$ cat config.mk
export PLATFORM = ihp-sg13g2
export DESIGN_NAME = fwd_hazard_ctrl
export DESIGN_NICKNAME = d
export VERILOG_FILES = /design/src/rtl/fwd_pkg.sv /design/src/rtl/fwd_tag_stage.sv /design/src/rtl/fwd_hazard_ctrl.sv
export SDC_FILE = /design/constraint.sdc
export NUM_CORES = 1
export LEC_CHECK = 0
export ABC_AREA = 0
export BUFFER_PORTS_ARGS = -buffer_cell sg13g2_buf_2
export CAP_MARGIN = 20
export CORE_AREA = 25 25 129 132
export CTS_BUF_LIST = sg13g2_buf_4
export DETAILED_ROUTE_END_ITERATION = 12
export DIE_AREA = 0 0 154 157
export PLACE_DENSITY = 0.63
export SLEW_MARGIN = 20
export SYNTH_ARGS = -nofsm -noshare
export SYNTH_HDL_FRONTEND = slang
export SYNTH_HIERARCHICAL = 1
export SYNTH_SLANG_ARGS = --single-unit
$ cat constraint.sdc
create_clock -name clk_i -period 2.7 [get_ports clk_i]
set_input_delay 0.54 -clock clk_i [delete_from_list [all_inputs] [get_ports clk_i]]
set_output_delay 0.54 -clock clk_i [all_outputs]
set_load 0.01 [all_outputs]
$ cat src/rtl/fwd_pkg.sv
// Shared definitions for the operand-forwarding control block:
// forward-select encodings, the per-stage tag record and the tag match helper.
package fwd_pkg;

  // Architectural register-address width carried in every tag
  localparam int FWD_REG_AW = 5;

  // EX-stage forwarding mux select encodings (2'b11 is never produced)
  localparam logic [1:0] FWD_ID_EX  = 2'b00;
  localparam logic [1:0] FWD_EX_MEM = 2'b01;
  localparam logic [1:0] FWD_MEM_WB = 2'b10;

  // Destination tag of one in-flight instruction
  typedef struct packed {
    logic                  valid;
    logic [FWD_REG_AW-1:0] rd;
    logic                  regwrite;
    logic                  memread;
  } fwd_tag_t;

  // True when the tagged instruction will write register src (x0 never matches)
  function automatic logic tag_hits(input fwd_tag_t t, input logic [FWD_REG_AW-1:0] src);
    return t.valid & t.regwrite & (t.rd != '0) & (t.rd == src);
  endfunction

endpackage

$ cat src/rtl/fwd_tag_stage.sv
// One tag pipeline register: holds on hold_i, loads an all-zero bubble on
// bubble_i, otherwise captures tag_i. Reset clears the whole tag.
module fwd_tag_stage
  import fwd_pkg::*;
(
  input  logic     clk_i,
  input  logic     rst_i,
  input  logic     hold_i,
  input  logic     bubble_i,
  input  fwd_tag_t tag_i,
  output fwd_tag_t tag_o
);

  fwd_tag_t tag_q;
  fwd_tag_t tag_d;

  // Next tag: keep on hold, clear fully on bubble so no stale rd lingers
  always_comb begin
    tag_d = tag_q;
    if (!hold_i) begin
      tag_d = bubble_i ? '0 : tag_i;
    end
  end

  // Tag register with synchronous reset
  always_ff @(posedge clk_i) begin
    if (rst_i) begin
      tag_q <= '0;
    end else begin
      tag_q <= tag_d;
    end
  end

  assign tag_o = tag_q;

endmodule

$ cat src/rtl/fwd_hazard_ctrl.sv
// Forwarding / load-use hazard control for the 5-stage core.
// Tracks ID/EX, EX/MEM and MEM/WB destination tags and drives the EX operand
// forward selects and the load-use stall. Optional build macro
// FWD_RF_BYPASS_EN enables the WB-to-ID register-file bypass selects;
// without it rfbypA_o/rfbypB_o are tied low.
module fwd_hazard_ctrl
  import fwd_pkg::*;
#(
  // Must match the tag width fixed in fwd_pkg
  parameter int REG_AW = FWD_REG_AW
) (
  input  logic              clk_i,
  input  logic              rst_i,
  input  logic              hold_i,
  input  logic              flush_i,
  input  logic              id_valid_i,
  input  logic [REG_AW-1:0] id_rs1_i,
  input  logic [REG_AW-1:0] id_rs2_i,
  input  logic [REG_AW-1:0] id_rd_i,
  input  logic              id_regwrite_i,
  input  logic              id_memread_i,
  output logic [1:0]        forwardA_o,
  output logic [1:0]        forwardB_o,
  output logic              stall_o,
  output logic              rfbypA_o,
  output logic              rfbypB_o
);

  fwd_tag_t id_tag;
  fwd_tag_t idex_tag;
  fwd_tag_t exmem_tag;
  fwd_tag_t memwb_tag;
  logic     idex_bubble;
  logic     stall;

  // Index 0 is source 1 (operand A), index 1 is source 2 (operand B)
  logic [1:0][REG_AW-1:0] id_rs;
  logic [1:0][REG_AW-1:0] idex_rs_q;
  logic [1:0][REG_AW-1:0] idex_rs_d;
  logic [1:0][1:0]        fwd_sel;
  logic [1:0]             rfbyp;

  assign id_rs  = {id_rs2_i, id_rs1_i};
  assign id_tag = '{valid: 1'b1, rd: id_rd_i, regwrite: id_regwrite_i, memread: id_memread_i};

  // Load in EX whose result the ID instruction needs cannot be forwarded in time
  assign stall = id_valid_i & idex_tag.valid & idex_tag.memread & (idex_tag.rd != '0) &
                 ((idex_tag.rd == id_rs1_i) | (idex_tag.rd == id_rs2_i));

  // Stall and flush together still insert only one bubble
  assign idex_bubble = stall | flush_i | ~id_valid_i;

  fwd_tag_stage u_idex (
    .clk_i    (clk_i),
    .rst_i    (rst_i),
    .hold_i   (hold_i),
    .bubble_i (idex_bubble),
    .tag_i    (id_tag),
    .tag_o    (idex_tag)
  );

  fwd_tag_stage u_exmem (
    .clk_i    (clk_i),
    .rst_i    (rst_i),
    .hold_i   (hold_i),
    .bubble_i (1'b0),
    .tag_i    (idex_tag),
    .tag_o    (exmem_tag)
  );

  fwd_tag_stage u_memwb (
    .clk_i    (clk_i),
    .rst_i    (rst_i),
    .hold_i   (hold_i),
    .bubble_i (1'b0),
    .tag_i    (exmem_tag),
    .tag_o    (memwb_tag)
  );

  genvar gi;
  for (gi = 0; gi < 2; gi++) begin : g_src
    // Sources travel with the ID/EX tag; bubbles zero them so they match nothing
    assign idex_rs_d[gi] = hold_i      ? idex_rs_q[gi] :
                           idex_bubble ? '0            : id_rs[gi];

    // Youngest producer wins: EX/MEM before MEM/WB
    assign fwd_sel[gi] = tag_hits(exmem_tag, idex_rs_q[gi]) ? FWD_EX_MEM :
                         tag_hits(memwb_tag, idex_rs_q[gi]) ? FWD_MEM_WB : FWD_ID_EX;

`ifdef FWD_RF_BYPASS_EN
    // WB write data is passed through to the ID-stage register read
    assign rfbyp[gi] = tag_hits(memwb_tag, id_rs[gi]);
`else
    assign rfbyp[gi] = 1'b0;
`endif
  end

  // ID/EX source register fields, held and bubbled alongside the ID/EX tag
  always_ff @(posedge clk_i) begin
    if (rst_i) begin
      idex_rs_q <= '0;
    end else begin
      idex_rs_q <= idex_rs_d;
    end
  end

  // Load flags of the later stages play no part in forwarding
  logic unused_memread;
  assign unused_memread = exmem_tag.memread ^ memwb_tag.memread;

  assign forwardA_o = fwd_sel[0];
  assign forwardB_o = fwd_sel[1];
  assign stall_o    = stall;
  assign rfbypA_o   = rfbyp[0];
  assign rfbypB_o   = rfbyp[1];

endmodule

==> qor.csv <==
stage,metric,value,unit
routing,dr_wl_metal4,31,µm
floorplan,die_height,157,µm
placed_design,hpwl,5.26,mm
clock_tree,htreeDepth,3,
sta,final.period_utilization,67.1,%
setup_path,critPathMostFrequentCell,buf_2,
routing,dr.pass1.iters,4,
setup_path,crit_cells,7,
routing,wl_per_cell,22.0,µm
grt,grt_first_pass_wirelength,10.8,mm
worst_hold_path,worst_hold_path.num_cells,2,
floorplan,chipWidth,154,µm
grt,grt-ovfl-total,0,
synthesis,netlist_instances,234,
final_layout,diodes,0,
setup_path,cp.arrival,1.27,ns
sta,maxSlewViolCount,0,
sta,fmax,0.552,GHz
synthesis,ys_warn_count,6,
setup_path,critPathCaptureType,output pin,
outcome,outcome,"finished, final reports clean",
setup_path,start_kind,input port,
floorplan,core,10500,µm²
pwr,vdd_drop_max,2.32,mV
pwr,combPwrFrac,7.8,%
floorplan,taps,0,
sta,worst_slack,0.889,ns
grt,grt_antenna_before_repair,0,
final_layout,finish.utilization,39.7,%
clock_tree,clk_latency,0.22,ns
clock_tree,postCtsSetupBuffers,0,
routing,metal2_length,3.44,mm
routing,wl_metal3,3.22,mm
final_layout,finalNetCount,328,
pwr,swShare,16.0,%
routing,drc,0,
sta,relSlewSlack,89.9,%
clock_tree,clk_pin_slew,0.03,ns
flow_run,max_cap_viol_count,0,
worst_hold_path,hold_class,reg -> reg,
placed_design,io_buffers,26,
grt,track_usage,4.02,%
clock_tree,clockRootBuffer,buf_4,
pwr,clock_power_share,24.0,%
final_layout,area_delta_synth_final,14.4,%
routing,vias,1652,
pwr,p_leak,0.407,µW
setup_path,path_cells,"buf_2, xor2_1, nor3_1, a22oi_1, or2_2, inv_1, buf_2",
clock_tree,cts_tree,done,
final_layout,n_fill_cell,698,
setup_path,critical_path_buf_inv_count,3,
setup_path,required,2.16,ns
final_layout,design_area,4180,µm²
setup_path,max_stage_delay,0.17,ns
sta,rsz0062_at_grt,no,
sta,whs,0.299,ns
placed_design,post-place-ws,0.892,ns
sta,drv_fanout,0,
pwr,power.share.sequential,68.2,%
clock_tree,ctsHoldBuffers,0,
placed_design,place_congestion,0.524,
sta,fin_tns_setup,0,ns
sta,hold_viol_final,0,
sta,setup_violations,0,
sta,period_minus_slack,1.81,ns
final_layout,drive_above_1_share,12.2,%
floorplan,row_count,27,
clock_tree,numCtsBuffers,9,
floorplan,die_area,24200,µm²
routing,wl,6.69,mm
clock_tree,cts_buffer_depth,2,
placed_design,placed_area,4050,µm²
sta,clock_skew,0.00677,ns
pwr,p_sw,153,µW
sta,tightest_slew,0.254,ns
routing,drt-initial-drc-count,61,
setup_path,cp_top_family,simple AND/OR/NAND/NOR gates,
routing,drtAntennaViolNets,0,
grt,grt_pass1_vias,1821,
floorplan,start_util,34.7,%
setup_path,worst-setup-path-type,in -> out,
synthesis,synth_area,3660,µm²
pwr,powerDensity,230,nW/µm²
setup_path,cpMaxStageDelayCell,or2_2,
pwr,intPower,807,µW
synthesis,synth.avg_cell_area,15.6,µm²
clock_tree,cts.sinks,32,
grt,grt_max_degree,9,
routing,viasPerCell,5.43,
setup_path,worstPathMaxFanout,4,
setup_path,rr_worst_depth,7,
floorplan,ios,29,
clock_tree,post_cts_resized,0,
==> metrics by stage <==
step,cells,total power (µW)
after detailed placement,295,736
after global routing,304,997
final,304,961
after floorplan,268,717
after global placement,295,735
after CTS,304,966
==> final timing paths <==
check / from / to / slack, ns
max reg2reg: u_idex/tag_o[2] / u_idex/tag_o[3] / 1.42
min: u_memwb/tag_o[7] / u_memwb/tag_o[7] / 0.30
min reg2reg: u_memwb/tag_o[7] / u_memwb/tag_o[7] / 0.30
max: id_rs2_i[3] / stall_o / 0.89
==> layer usage <==
layer | part of all wire (%) | vias up | track usage [%]
Metal1 | - | 908 | -
Metal2 | 51 | 736 | 9.01
Metal3 | 48 | 8 | 7.21
Metal4 | 0.46 | 0 | 0.0576
Metal5 | 0 | - | 0
==> cells in the final DEF (no fill, tap or decap) <==
cell type,count
nor3_1,15
nor4_1,5
a22oi_1,1
or2_1,6
xnor2_1,10
nand3_1,6
nand2_1,10
a21oi_1,10
tielo,6
inv_1,11
nand4_1,1
nand3b_1,22
o21ai_1,32
buf_2,26
nor3_2,1
buf_1,18
nand2b_1,27
tiehi,33
dfrbpq_1,32
buf_4,9
or2_2,1
nor2_1,2
xor2_1,20
==> power groups by stage <==
stage                     Sequential, µW  Clock, µW  Combinational (µW)
after floorplan                      660          0                56.5
after global placement               662          0                72.4
after detailed placement             662          0                73.3
after CTS                            655        237                73.6
after global routing                 655        258                83.4
final                                655        231                74.6
==> area by class of cell <==
cell class	count	area (µm²)	share of cell area (%)
sequential	32	1570	37.5
inverter	11	59.9	1.43
tie	39	283	6.76
clock buffer	9	131	3.12
timing repair buffer	44	367	8.76
multi-input combinational	169	1780	42.5
==> tightest hold or removal path, delay by kind of cell, from the launching register on <==
family	cells	cell delay, ns
flops	1	0.18
simple gates	1	0.04
compound gates	1	0.04
==> sequential cells by signal, indices dropped and copies added (netlist names) <==
name           count
u_idex/tag_o       8
u_memwb/tag_o      7
idex_rs_q         10
u_exmem/tag_o      7
Note: power is estimated with default switching activity, not from simulation.
